## src/rtl/alu_pkg.sv

```systemverilog
// Shared opcode encoding and widths for the four-bit ALU slice.
// No logic, no latency.
// No flow control; constants and types only.
package alu_pkg;

    localparam int DATA_W = 4;
    localparam int RES_W  = 5;

    typedef enum logic [1:0] {
        OP_ADD = 2'b00,
        OP_SUB = 2'b01,
        OP_CMP = 2'b10,
        OP_AND = 2'b11
    } op_e;

endpackage

```

## src/rtl/four_bit_alu_if.sv

```systemverilog
// Operand/opcode/enable bundle in, registered result and flags out.
// Latency is set by the attached ALU (one cycle).
// No backpressure; enable is a plain clock enable, results hold while it is low.
interface four_bit_alu_if;
    import alu_pkg::*;

    logic                enable;
    logic [1:0]          S;
    logic [DATA_W-1:0]   A;
    logic [DATA_W-1:0]   B;
    logic [RES_W-1:0]    Y;
    logic                AGB;
    logic                AEB;
    logic                ALB;

    // Requester side: presents operands, consumes results.
    modport master (
        output enable, S, A, B,
        input  Y, AGB, AEB, ALB
    );

    // ALU side: consumes operands, produces results.
    modport slave (
        input  enable, S, A, B,
        output Y, AGB, AEB, ALB
    );

endinterface

```

## src/rtl/alu_compare.sv

```systemverilog
// Unsigned magnitude comparator producing mutually exclusive gt/eq/lt.
// Purely combinational, zero cycles.
// No flow control.
module alu_compare
    import alu_pkg::*;
(
    input  logic [DATA_W-1:0] a,
    input  logic [DATA_W-1:0] b,
    output logic              gt,
    output logic              eq,
    output logic              lt
);

    // Exactly one of the three is high for any defined a/b.
    always_comb begin
        gt = (a > b);
        eq = (a == b);
        lt = (a < b);
    end

endmodule

```

## src/rtl/four_bit_alu.sv

```systemverilog
// Registered 4-bit ADD/SUB/CMP/AND with 5-bit result and A>B / A==B / A<B flags.
// One cycle from operands with enable high to registered outputs.
// No backpressure; enable low holds all outputs, synchronous reset clears them.
module four_bit_alu
    import alu_pkg::*;
(
    input  logic            clk,
    input  logic            rst_n,
    four_bit_alu_if.slave   bus
);

    logic              cmp_gt;
    logic              cmp_eq;
    logic              cmp_lt;
    logic [RES_W-1:0]  sum;
    logic [RES_W-1:0]  diff;
    logic [RES_W-1:0]  y_next;

    logic [RES_W-1:0]  y_q;
    logic              agb_q;
    logic              aeb_q;
    logic              alb_q;

    // Single comparator shared by the flag registers and the CMP result.
    alu_compare u_cmp (
        .a  (bus.A),
        .b  (bus.B),
        .gt (cmp_gt),
        .eq (cmp_eq),
        .lt (cmp_lt)
    );

    // Zero-extended arithmetic: bit 4 of the sum is carry-out, bit 4 of the
    // difference wraps to 1 exactly when A < B, which is the borrow.
    always_comb begin
        sum  = {1'b0, bus.A} + {1'b0, bus.B};
        diff = {1'b0, bus.A} - {1'b0, bus.B};
    end

    // Result mux; every opcode encoding is defined.
    always_comb begin
        y_next = '0;
        case (op_e'(bus.S))
            OP_ADD:  y_next = sum;
            OP_SUB:  y_next = diff;
            OP_CMP:  y_next = {2'b00, cmp_gt, cmp_eq, cmp_lt};
            OP_AND:  y_next = {1'b0, bus.A & bus.B};
            default: y_next = '0;
        endcase
    end

    // Output registers: reset wins over enable, enable low holds state.
    always_ff @(posedge clk) begin
        if (!rst_n) begin
            y_q   <= '0;
            agb_q <= 1'b0;
            aeb_q <= 1'b0;
            alb_q <= 1'b0;
        end else if (bus.enable) begin
            y_q   <= y_next;
            agb_q <= cmp_gt;
            aeb_q <= cmp_eq;
            alb_q <= cmp_lt;
        end
    end

    assign bus.Y   = y_q;
    assign bus.AGB = agb_q;
    assign bus.AEB = aeb_q;
    assign bus.ALB = alb_q;

endmodule

```

## src/flat_wrapper.sv

```systemverilog
// flat-port wrapper written by rule: the top's interface ports become plain ports
module four_bit_alu_flat import alu_pkg::*;
  (clk, rst_n, bus_enable, bus_S, bus_A, bus_B, bus_Y, bus_AGB, bus_AEB, bus_ALB);
  four_bit_alu_if bus_i ();
  input  logic clk;
  input  logic rst_n;
  input wire logic [$bits(bus_i.enable)-1:0] bus_enable;
  input wire logic [$bits(bus_i.S)-1:0] bus_S;
  input wire logic [$bits(bus_i.A)-1:0] bus_A;
  input wire logic [$bits(bus_i.B)-1:0] bus_B;
  output wire logic [$bits(bus_i.Y)-1:0] bus_Y;
  output wire logic [$bits(bus_i.AGB)-1:0] bus_AGB;
  output wire logic [$bits(bus_i.AEB)-1:0] bus_AEB;
  output wire logic [$bits(bus_i.ALB)-1:0] bus_ALB;
  assign bus_i.enable = bus_enable;
  assign bus_i.S = bus_S;
  assign bus_i.A = bus_A;
  assign bus_i.B = bus_B;
  assign bus_Y = bus_i.Y;
  assign bus_AGB = bus_i.AGB;
  assign bus_AEB = bus_i.AEB;
  assign bus_ALB = bus_i.ALB;
  four_bit_alu u_core (.clk(clk), .rst_n(rst_n), .bus(bus_i));
endmodule
```

## config.mk

```make
export PLATFORM = asap7
export DESIGN_NAME = four_bit_alu_flat
export DESIGN_NICKNAME = d
export VERILOG_FILES = /design/src/rtl/alu_pkg.sv /design/src/rtl/four_bit_alu_if.sv /design/src/rtl/alu_compare.sv /design/src/rtl/four_bit_alu.sv /design/src/flat_wrapper.sv
export SDC_FILE = /design/constraint.sdc
export NUM_CORES = 1
export LEC_CHECK = 0
export ABC_CLOCK_PERIOD_IN_PS = 205
export BUFFER_PORTS_ARGS = -buffer_cell BUFx2_ASAP7_75t_R
export CAP_MARGIN = 20
export CELL_PAD_IN_SITES_DETAIL_PLACEMENT = 0
export CELL_PAD_IN_SITES_GLOBAL_PLACEMENT = 1
export CORE_MARGIN = 1
export CORE_UTILIZATION = 40
export CORNER = BC
export CTS_CLUSTER_SIZE = 10
export DETAILED_ROUTE_END_ITERATION = 16
export GPL_ROUTABILITY_DRIVEN = 0
export PLACE_DENSITY = 0.87
export SKIP_LAST_GASP = 1
export SLEW_MARGIN = 10
export SYNTH_ARGS = -nofsm -noshare
export SYNTH_HDL_FRONTEND = slang
export SYNTH_SLANG_ARGS = --single-unit
```

## constraint.sdc

```tcl
# times in ps, capacitances in fF
create_clock -name clk -period 205 [get_ports clk]
set_input_delay 10.25 -clock clk [delete_from_list [all_inputs] [get_ports clk]]
set_output_delay 10.25 -clock clk [all_outputs]
set_load 0.5 [all_outputs]
```

### After elaboration in Yosys (flattened, before gate mapping)

Index checks and enable logic that the tools add are counted.

| cells by class | value |
|---|---|
| add/sub/neg operators | 2 |
| $lt $le $gt $ge | 2 |
| equal/unequal tests | 4 |
| multiplexer cells | 1 |
| bitwise operators | 1 |
| reductions and logical operators | 1 |

Operators with widths:

| operator | number |
|---|---|
| one-hot mux 5 bit (4 select lines) | 1 |
| adder 4 x 4 -> 5 bit | 1 |
| subtractor 4 x 4 -> 5 bit | 1 |
| bitwise AND 4 bit | 1 |
| == test 2 bit, second input constant | 2 |
| == test 4 bit | 1 |
| greater-than comparator 4 bit | 1 |
| less-than comparator 4 bit | 1 |
| == test 2 x 1 -> 1 bit, second input constant | 1 |
| zero test 2 bit | 1 |

| word-level totals | value |
|---|---|
| flip-flop bits (word level) | 8 |
| input bits | 13 |
| output and inout port bits | 8 |
| word-level logic and storage cells | 15 |

### Logic depth before layout (Yosys ltp)

Gate-level depths: netlist of the first run.

| logic depth | value |
|---|---|
| word-level depth | 2 |
| depth in mapped cells | 9 |
| gate-level depth less buffers | 8 |

### Hierarchy

A second synthesis of the first run with hierarchy kept.

| unflattened totals | value |
|---|---|
| cell total of the unflattened synthesis | 93 |
| area total of the unflattened synthesis | 10.848 sq um |

By module, submodules not included:

| module | times used | cells each | area an instance (sq um) | seq. area each (sq um) |
|---|---|---|---|---|
| four_bit_alu | 1 | 75 | 8.923 | 2.333 |
| alu_compare | 1 | 18 | 1.925 | 0.000 |

### Least setup slack after synthesis of the first run

OpenSTA, ideal clock, no wires.

| path | value |
|---|---|
| kind | in2reg |
| start point | in bus_A[1] |
| end point | reg u_core.y_q[2] (netlist: u_core.bus.Y[2]) |
| setup time | 7.0 ps |
| arrival | 161.9 ps |
| required time | 198.0 ps |
| slack | 36.0 ps |
| stages on the path | 8 |
| buffers on the path | 0 |
| cell sequence | INVx1 -> FAx1 -> INVx1 -> FAx1 -> AO21x1 -> OR2x2 -> OA21x2 -> AO21x2 |

| on the way | value |
|---|---|
| cells in the longest elaborated chain, start to end | 2 |
| elaborated cells between the ends (all ways) | 4 |
| classes of those cells | add/sub (2); order compare (1); mux (1) |

RTL lines:

| element | line | source |
|---|---|---|
| start, declared | flat_wrapper.sv:9 | `input wire logic [$bits(bus_i.A)-1:0] bus_A;` |
| subtractor 4 x 4 -> 5 bit (tied with other cells) | four_bit_alu.sv:37 | `diff = {1'b0, bus.A} - {1'b0, bus.B};` |
| one-hot mux 5 bit (4 select lines) * | four_bit_alu.sv:43 | `case (op_e'(bus.S))` |
| end signal, assigned | four_bit_alu.sv:60 | `y_q <= y_next;` |
| end, declared | four_bit_alu.sv:19 | `logic [RES_W-1:0] y_q;` |

Every way passes the cells marked *; elsewhere a longest branch is shown, timed or not.
A chain may end at the register's enable or synchronous reset.

### Final worst setup path of the first run

Ends and elaborated chain as after synthesis.

==> flow_metrics.py, run 1 <==
metrics = {
    "layout": {
        "antennaDiodeCount": 0,
        "area_growth_pct": 19.08,
        "layout.cells.most_common_list": "BUFx2, INVx1, OA21x2",
        "final_common_cell": "BUFx2",
        "n_fill_cell": 165,
        "drive_above_1_share": 0.4286,
        "final_cells": 157,
        "layout.nets": 137,
    },
    "routing": {
        "route.detailed.drc": 0,
        "m4_length_um": 22,
        "firstDrtPassIters": 2,
        "via_per_inst": 5.745,
        "drt-total-wl_um": 211,
        "m3_length_um": 99,
        "ant_nets": 0,
        "wl_per_cell_um": 1.344,
        "drt_iter0_drc": 18,
        "vias": 902,
        "wl_m2_um": 80,
    },
    "floorplanning": {
        "io_pins": 21,
        "initial_core_util": 0.4221,
        "die_w_um": 7.352,
        "placementRows": 19,
        "fp.dieArea_sq_um": 54.05,
        "core_sq_um": 27.15,
        "die_h_um": 7.352,
    },
    "worst_setup_path": {
        "timing.critical_path.arrival_ps": 185,
        "cp_max_fo": 3,
        "critPathKind": "input pin to flop",
        "reg2regPathDepth": 5,
        "slowest_delay_ps": 41,
        "worstPathCellList": "BUFx2 > INVx1 > FAx1 > INVx1 > FAx1 > AO21x1 > OR2x2 > OA21x2 > AO21x2",
        "required_ps": 229,
        "critPathSlowestCell": "FAx1",
        "start_kind": "input pin",
        "critPathCaptureType": "flop",
    },
    "flow_run": {
        "cap_violations": 0,
    },
    "synth": {
        "syn_avg_cell_area_sq_um": 0.1124,
        "ys_seq_elements": 8,
        "synth_cells": 102,
        "yosysWarnings": 1,
        "seq_area_frac_synth": 0.2036,
        "synth_nets": 118,
        "synth_cell_types": 29,
        "syn_area_sq_um": 11.46,
    },
    "sta": {
        "rsz0062_at_grt": "false",
        "min_period_ps": 161.2,
        "tightest_slew_ps": 44.39,
        "slew_violations": 0,
        "fin_crit_sh": 0.7861,
        "setup_viol": 0,
        "fmax_mhz": 6205,
        "relSlewSlack": 0.8613,
        "setup_tns_ps": 0,
        "fin_skew_ps": 0,
        "hold_viol_final": 0,
    },
    "grt": {
        "grt_overflow": 0,
        "grt_pass1_wl_um": 351,
        "grt_max_degree": 14,
        "grt_pass1_vias": 846,
        "grt_usage": 0.05180,
    },
    "clock_network": {
        "cts_buffer_depth": 2,
        "path_clk_slew_ps": 12,
        "clock_sinks": 8,
        "post-cts-setup-buffers": 0,
        "ctsHoldBuffers": 0,
        "cts-buffers-inserted": 3,
        "insertion_delay_ps": 27,
        "cts_tree": "built",
        "cts_resized": 0,
        "cts.htree.levels": 1,
        "root_buffer": "BUFx2",
    },
    "placement": {
        "dp_hpwl_um": 171.7,
        "portBuffers": 20,
        "placed_cells": 154,
    },
    "pwr": {
        "p_leak_nw": 8.316,
        "powerDensity_nw_per_um2": 13370,
        "max-vdd-ir-drop_v": 0.005400,
    },
    "min_path": {
        "hold_class": "input pin to flop",
        "min_path_cells": 2,
    },
    "run_status": {
        "status": "complete, no violations",
    },
}
synth_stat cells (all sizes together):
| library cell | n | area (sq um) |
|---|---|---|
| OA21 | 9 | 0.9185 |
| OAI21 | 2 | 0.2333 |
| AO21 | 7 | 0.6415 |
| XOR2 | 4 | 0.6707 |
| AO22 | 2 | 0.2624 |
| DFFHQN | 8 | 2.333 |
| AOI21 | 1 | 0.1166 |
| OR4 | 2 | 0.2041 |
| NOR2 | 2 | 0.1750 |
| XNOR2 | 3 | 0.4957 |
| AND2 | 2 | 0.1750 |
| AO31 | 1 | 0.2333 |
| MAJ | 3 | 0.3937 |
| AND4 | 5 | 0.5249 |
| AND3 | 7 | 0.6124 |
| AO32 | 1 | 0.1166 |
| BUF | 6 | 0.5978 |
| INV | 21 | 0.9185 |
| FA | 3 | 0.6124 |
| OR2 | 3 | 0.2624 |
| OA211 | 3 | 0.3499 |
| NAND2 | 5 | 0.4374 |
| OR3 | 2 | 0.1750 |
registers in the layout, indices dropped and copies added (netlist names):
| name | cells |
|---|---|
| u_core.bus.Y | 5 |
| u_core.bus.AEB | 1 |
| u_core.bus.ALB | 1 |
| u_core.bus.AGB | 1 |
cell type report:
class | count | area, sq um | share of cell area
multi-input combinational | 67 | 7.611 | 0.5577
clock buffer | 3 | 0.2187 | 0.01603
timing repair buffer | 20 | 1.458 | 0.1068
tap | 38 | 1.108 | 0.08120
sequential | 8 | 2.333 | 0.1709
inverter | 21 | 0.9185 | 0.06731
cell families after synthesis:
family	after synthesis	share of synthesized area
AND/OR/NAND/NOR	28	0.2239
adder cells (fa/ha/maj)	6	0.08779
XOR/XNOR	7	0.1018
flip-flops	8	0.2036
AO/OA/AOI/OAI	26	0.2506
buffers and inverters	27	0.1323
report_power, final:
group / switching (mW) / internal (mW)
combinational: 0.0364 / 0.0401
sequential: 0.00147 / 0.0648
clock: 0.0200 / 0.0196
per-layer routing:
metal / global-route usage / vias to the layer above / share of wire
M3: 0.1072 / 52 / 0.47
M4: 0.01771 / 11 / 0.10
M2: 0.1060 / 478 / 0.38
M5: 0.02140 / 0 / 0.043
M7: 0 / - / 0
M1: - / 361 / -
M6: 0 / 0 / 0
worst max-delay path, delay by kind of cell:
kind | cells | cell delay [ps]
buf+inv | 3 | 43
simple gates | 1 | 16
compound gates | 3 | 52
fa+ha+maj | 2 | 63
through the flow:
| stage | total power [mW] | cell area, sq um | worst slack, ps | hold WS (ps) | utilization |
|---|---|---|---|---|---|
| after floorplan | 0.1299 | 11.46 | 36.03 | 30.69 | - |
| after global placement | 0.1440 | 13.43 | 16.11 | 34.70 | 0.4946 |
| after detailed placement | 0.1448 | 13.43 | 12.08 | 35.13 | 0.4946 |
| after CTS | 0.1837 | 13.65 | 43.90 | 4.656 | 0.5027 |
| after global routing | 0.1887 | 13.65 | 39.34 | 4.700 | 0.5027 |
| final | 0.1825 | 13.65 | 43.84 | 5.458 | 0.5027 |
final timing paths:
check	slack [ps]	from	end
setup / recovery	44	bus_A[1]	u_core.bus.Y[2]$_SDFFE_PN0P_
hold / removal	5	rst_n	u_core.bus.Y[4]$_SDFFE_PN0P_
setup reg to reg	80	u_core.bus.Y[3]$_SDFFE_PN0P_	u_core.bus.Y[3]$_SDFFE_PN0P_
hold reg to reg	52	u_core.bus.AEB$_SDFFE_PN0P_	u_core.bus.AEB$_SDFFE_PN0P_
Note: power is estimated with default switching activity, not from simulation.
==> run 2: changes to the inputs <==
--- a/config.mk
+++ b/config.mk
@@ -5,7 +5,7 @@
 export SDC_FILE = /design/constraint.sdc
 export NUM_CORES = 1
 export LEC_CHECK = 0
-export ABC_CLOCK_PERIOD_IN_PS = 205
+export ABC_CLOCK_PERIOD_IN_PS = 150
 export BUFFER_PORTS_ARGS = -buffer_cell BUFx2_ASAP7_75t_R
 export CAP_MARGIN = 20
 export CELL_PAD_IN_SITES_DETAIL_PLACEMENT = 0
==> constraint.sdc (replaced) <==
# times in ps, capacitances in fF
create_clock -name clk -period 150 [get_ports clk]
set_input_delay 7.5 -clock clk [delete_from_list [all_inputs] [get_ports clk]]
set_output_delay 7.5 -clock clk [all_outputs]
set_load 0.5 [all_outputs]
==> run 2 against run 1 <==
Effect of this change: total power up 43%; setup slack worse by 39 ps; clock-buffer cell count unchanged.
==> flow_metrics.py, run 2 (synthesis gave the netlist of run 1 again) <==
metrics = {
    "grt": {
        "grt_overflow": 0,
        "grt_pass1_wl_um": 388,
        "grt_pass1_vias": 957,
        "grt_usage": 0.05713,
        "grt_max_degree": 11,
    },
    "routing": {
        "wl_per_cell_um": 1.287,
        "vias": 926,
        "firstDrtPassIters": 2,
        "via_per_inst": 5.415,
        "drt-total-wl_um": 220,
        "m4_length_um": 17,
        "ant_nets": 0,
        "drt_iter0_drc": 8,
        "m3_length_um": 114,
        "wl_m2_um": 81,
        "route.detailed.drc": 0,
    },
    "worst_setup_path": {
        "timing.critical_path.arrival_ps": 168,
        "reg2reg_to": "u_core.bus.Y[3]$_SDFFE_PN0P_",
        "required_ps": 173,
        "critPathSlowestCell": "FAx1",
        "path_common_cell": "FAx1",
        "critPathCaptureType": "flop",
        "crit_family": "adder cells",
        "worstReg2RegStart": "u_core.bus.Y[3]$_SDFFE_PN0P_",
        "start_kind": "input pin",
        "cp_max_fo": 3,
        "r2r_setup_slack_ps": 25,
        "cp_num_buf_inv": 2,
        "reg2regPathDepth": 5,
        "worstPathCellList": "BUFx2 > NAND2x2 > FAx1 > INVx1 > FAx1 > AO21x1 > OR2x2 > OA21x2 > AO21x2",
        "critPathKind": "input pin to flop",
        "cp-endpoint": "u_core.bus.Y[2]$_SDFFE_PN0P_",
        "crit_start": "bus_A[0]",
        "crit_cells": 9,
        "slowest_delay_ps": 41,
    },
    "placement": {
        "portBuffers": 20,
        "dp_hpwl_um": 192.8,
        "dp_slack_ps": -26.71,
    },
    "sta": {
        "setup_viol": 0,
        "slew_violations": 0,
        "postLayoutSetupSlackWorst_ps": 4.980,
        "fin_crit_sh": 0.9668,
        "fin_skew_ps": 0,
        "whs_ps": 2.053,
        "min_period_ps": 145.0,
        "relSlewSlack": 0.8642,
        "tightest_slew_ps": 43.44,
        "setup_tns_ps": 0,
        "rsz0062_at_grt": "false",
        "fmax_mhz": 6896,
        "hold_viol_final": 0,
    },
    "floorplanning": {
        "die_h_um": 7.352,
        "fp.dieArea_sq_um": 54.05,
        "die_w_um": 7.352,
        "placementRows": 19,
        "core_sq_um": 27.15,
        "initial_core_util": 0.4221,
        "io_pins": 21,
    },
    "pwr": {
        "powerDensity_nw_per_um2": 17470,
        "p_leak_nw": 9.400,
        "power.total_mw": 0.2612,
        "max-vdd-ir-drop_v": 0.007814,
    },
    "layout": {
        "postLayoutCoreUtil": 0.5505,
        "layout.cells.most_common_list": "BUFx2, INVx1, BUFx3",
        "n_fill_cell": 179,
        "final_common_cell": "BUFx2",
        "largest_reg_flops": 5,
        "area_growth_pct": 30.41,
        "layout.nets": 151,
        "antennaDiodeCount": 0,
        "drive_above_1_share": 0.5038,
    },
    "min_path": {
        "min_path_cells": 2,
        "hp-start": "rst_n",
        "hold_class": "input pin to flop",
    },
    "clock_network": {
        "cts-buffers-inserted": 3,
        "root_buffer": "BUFx2",
        "path_clk_slew_ps": 11,
        "insertion_delay_ps": 27,
        "post-cts-setup-buffers": 0,
        "cts_resized": 0,
        "cts.htree.levels": 1,
        "clock_sinks": 8,
        "cts_buffer_depth": 2,
        "ctsHoldBuffers": 0,
        "cts_tree": "built",
    },
    "run_status": {
        "status": "complete, no violations",
    },
    "flow_run": {
        "cap_violations": 0,
    },
}
## run 2: cell types whose count changed in the layout (fill, tap and decap cells not counted)
cell,change
NAND2x1,-1
INVx1,-1
INVx2,+1
NAND2x2,+1
BUFx3,+14
## run 2: worst min-delay path by stage
stage	to
global placement	u_core.bus.Y[4]$_SDFFE_PN0P_
detailed placement	u_core.bus.Y[4]$_SDFFE_PN0P_
CTS	u_core.bus.Y[4]$_SDFFE_PN0P_
global route	u_core.bus.Y[4]$_SDFFE_PN0P_
floorplan	u_core.bus.Y[3]$_SDFFE_PN0P_
finish	u_core.bus.Y[4]$_SDFFE_PN0P_
## run 2: power by group
part	switching, mW	internal, mW
sequential	0.00202	0.0886
clock	0.0268	0.0268
combinational	0.0526	0.0644
## run 2: area by class of cell
cell class              count  area [sq um]  share of cell area
flip-flops and latches      8         2.333              0.1561
inverters                  21        0.9331             0.06244
well taps                  38         1.108             0.07415
clock buffers               3        0.2187             0.01463
multi-input cells          67         7.669              0.5132
repair buffers             34         2.683              0.1795
## run 2: through the flow
| stage | cell area (sq um) | cells |
|---|---|---|
| CTS | 14.94 | 171 |
| finish | 14.94 | 171 |
| floorplan | 11.65 | 102 |
| detailed placement | 14.73 | 168 |
| global route | 14.94 | 171 |
| global placement | 14.73 | 168 |
## run 2: metal layers
metal  global-route usage  share of wire
M4                0.01449          0.077
M7                      0              0
M2                 0.1118           0.37
M5                0.02551          0.036
M6                      0              0
M3                 0.1249           0.52
==> run 3: changes to the inputs <==
--- a/config.mk
+++ b/config.mk
@@ -10,12 +10,14 @@
 export CAP_MARGIN = 20
 export CELL_PAD_IN_SITES_DETAIL_PLACEMENT = 0
 export CELL_PAD_IN_SITES_GLOBAL_PLACEMENT = 1
+export CORE_ASPECT_RATIO = 1.4
 export CORE_MARGIN = 1
 export CORE_UTILIZATION = 40
 export CORNER = BC
 export CTS_CLUSTER_SIZE = 10
 export DETAILED_ROUTE_END_ITERATION = 16
 export GPL_ROUTABILITY_DRIVEN = 0
+export GPL_TIMING_DRIVEN = 0
 export PLACE_DENSITY = 0.87
 export SKIP_LAST_GASP = 1
 export SLEW_MARGIN = 10
==> run 3 against run 2 <==
Effect of this change: critical path type unchanged; largest cell class unchanged; via count decreased by 6.0%; cell area is 2.8% lower; highest routed layer unchanged; critical endpoint unchanged; setup slack got worse by 2.2 ps.
==> flow_metrics.py, run 3 (synthesis gave the netlist of run 1 again) <==
metrics = {
    "layout": {
        "final_common_cell": "BUFx2",
        "area_growth_pct": 26.72,
        "n_fill_cell": 177,
        "layout.cells.most_common_list": "BUFx2, INVx1, OA21x2",
        "layout.nets": 139,
        "postLayoutCoreUtil": 0.5217,
        "drive_above_1_share": 0.4711,
        "antennaDiodeCount": 0,
        "largest_reg_flops": 5,
    },
    "grt": {
        "grt_pass1_wl_um": 345,
        "grt_usage": 0.04911,
        "grt_overflow": 0,
        "grt_max_degree": 11,
        "grt_pass1_vias": 880,
    },
    "clock_network": {
        "cts_buffer_depth": 2,
        "root_buffer": "BUFx2",
        "insertion_delay_ps": 27,
        "ctsHoldBuffers": 0,
        "clock_sinks": 8,
        "cts-buffers-inserted": 3,
        "cts_tree": "built",
        "path_clk_slew_ps": 11,
        "cts.htree.levels": 1,
    },
    "sta": {
        "slew_violations": 0,
        "postLayoutSetupSlackWorst_ps": 2.769,
        "rsz0062_at_grt": "false",
        "relSlewSlack": 0.8631,
        "hold_viol_final": 0,
        "fin_crit_sh": 0.9815,
        "fin_skew_ps": 0,
        "setup_viol": 0,
        "fmax_mhz": 6792,
        "setup_tns_ps": 0,
        "tightest_slew_ps": 43.80,
        "min_period_ps": 147.2,
    },
    "pwr": {
        "powerDensity_nw_per_um2": 17490,
        "p_leak_nw": 8.976,
        "max-vdd-ir-drop_v": 0.007117,
    },
    "worst_setup_path": {
        "slowest_delay_ps": 41,
        "cp_max_fo": 6,
        "timing.critical_path.arrival_ps": 170,
        "worstPathCellList": "BUFx4f > INVx2 > FAx1 > INVx1 > FAx1 > AO21x1 > OR2x2 > OA21x2 > AO21x2",
        "start_kind": "input pin",
        "path_common_cell": "FAx1",
        "critPathCaptureType": "flop",
        "required_ps": 173,
        "critPathSlowestCell": "FAx1",
        "critPathKind": "input pin to flop",
    },
    "floorplanning": {
        "fp.dieArea_sq_um": 54.35,
        "die_w_um": 6.523,
        "io_pins": 21,
        "initial_core_util": 0.4117,
        "core_sq_um": 27.83,
        "die_h_um": 8.332,
        "placementRows": 23,
    },
    "routing": {
        "wl_per_cell_um": 1.210,
        "via_per_inst": 5.210,
        "ant_nets": 0,
        "wl_m2_um": 73,
        "drt-total-wl_um": 202,
        "m3_length_um": 103,
        "route.detailed.drc": 0,
        "drt_iter0_drc": 28,
        "firstDrtPassIters": 2,
        "m4_length_um": 11,
        "vias": 870,
    },
    "min_path": {
        "hold_class": "input pin to flop",
    },
    "placement": {
        "dp_hpwl_um": 172.2,
        "portBuffers": 15,
        "dp_slack_ps": -36.51,
    },
    "flow_run": {
        "cap_violations": 0,
    },
    "run_status": {
        "status": "complete, no violations",
    },
}
run 3: cell count changes in the layout (fill, tap and decap cells not counted), sizes merged:
cell,before,now
BUF,37,25
run 3: critical path: cells and delay by family:
family                     cells  cell delay (ps)
AOI/OAI and AO/OA              3               52
adders and majority gates      2               59
and+or+nand+nor                1               15
buffers and inverters          3               35
run 3: metal layers:
metal  global-route usage  vias to the layer above  share of wire
M6                      0                        0              0
M4                0.01166                       13          0.054
M1                      -                      366              -
M2                0.09320                      461           0.36
M7                      0                        -              0
M5                0.03160                        0          0.069
M3                 0.1025                       30           0.51
run 3: through the flow:
step           instance area, sq um  power [mW]  hold slack, ps  std cells
2_1_floorplan                 11.65      0.1791           27.84        102
3_3_place_gp                  14.08      0.2009           32.22        163
3_5_place_dp                  14.08      0.2019           32.07        163
4_1_cts                       14.33      0.2540           1.967        166
5_1_grt                       14.52      0.2640           1.734        167
6_report                      14.52      0.2539           2.708        167
run 3: report_power, final:
| part | leakage [nW] | switching [mW] | internal (mW) |
|---|---|---|---|
| Combinational | 7.55 | 0.0506 | 0.0601 |
| Sequential | 1.29 | 0.00199 | 0.0887 |
| Clock | 0.130 | 0.0259 | 0.0267 |
run 3: repair_timing:
action / 4_1_cts / 5_1_grt
endpoints found under the setup margin: 3 / 2
gates resized for setup: 2 / 5
setup buffers: 0 / 1
pin swaps: 2 / 3
gates cloned: 0 / 0
run 3: area by class of cell:
class / instances / area [sq um] / area share
multi-input cells: 67 / 7.669 / 0.5281
flip-flops and latches: 8 / 2.333 / 0.1606
well taps: 46 / 1.341 / 0.09237
plain buffers: 6 / 0.7144 / 0.04920
clock buffers: 3 / 0.2187 / 0.01506
inverters: 21 / 0.9769 / 0.06727
repair buffers: 16 / 1.268 / 0.08735
run 3: path summary, 6_finish.rpt:
| path | cells after the start | end | startpoint | slack, ps |
|---|---|---|---|---|
| setup reg to reg | 5 | u_core.bus.Y[3]$_SDFFE_PN0P_ | u_core.bus.Y[3]$_SDFFE_PN0P_ | 23 |
| hold / removal | 2 | u_core.bus.Y[0]$_SDFFE_PN0P_ | rst_n | 3 |
| hold reg to reg | 2 | u_core.bus.AEB$_SDFFE_PN0P_ | u_core.bus.AEB$_SDFFE_PN0P_ | 52 |
| setup / recovery | 9 | u_core.bus.Y[2]$_SDFFE_PN0P_ | bus_B[1] | 3 |
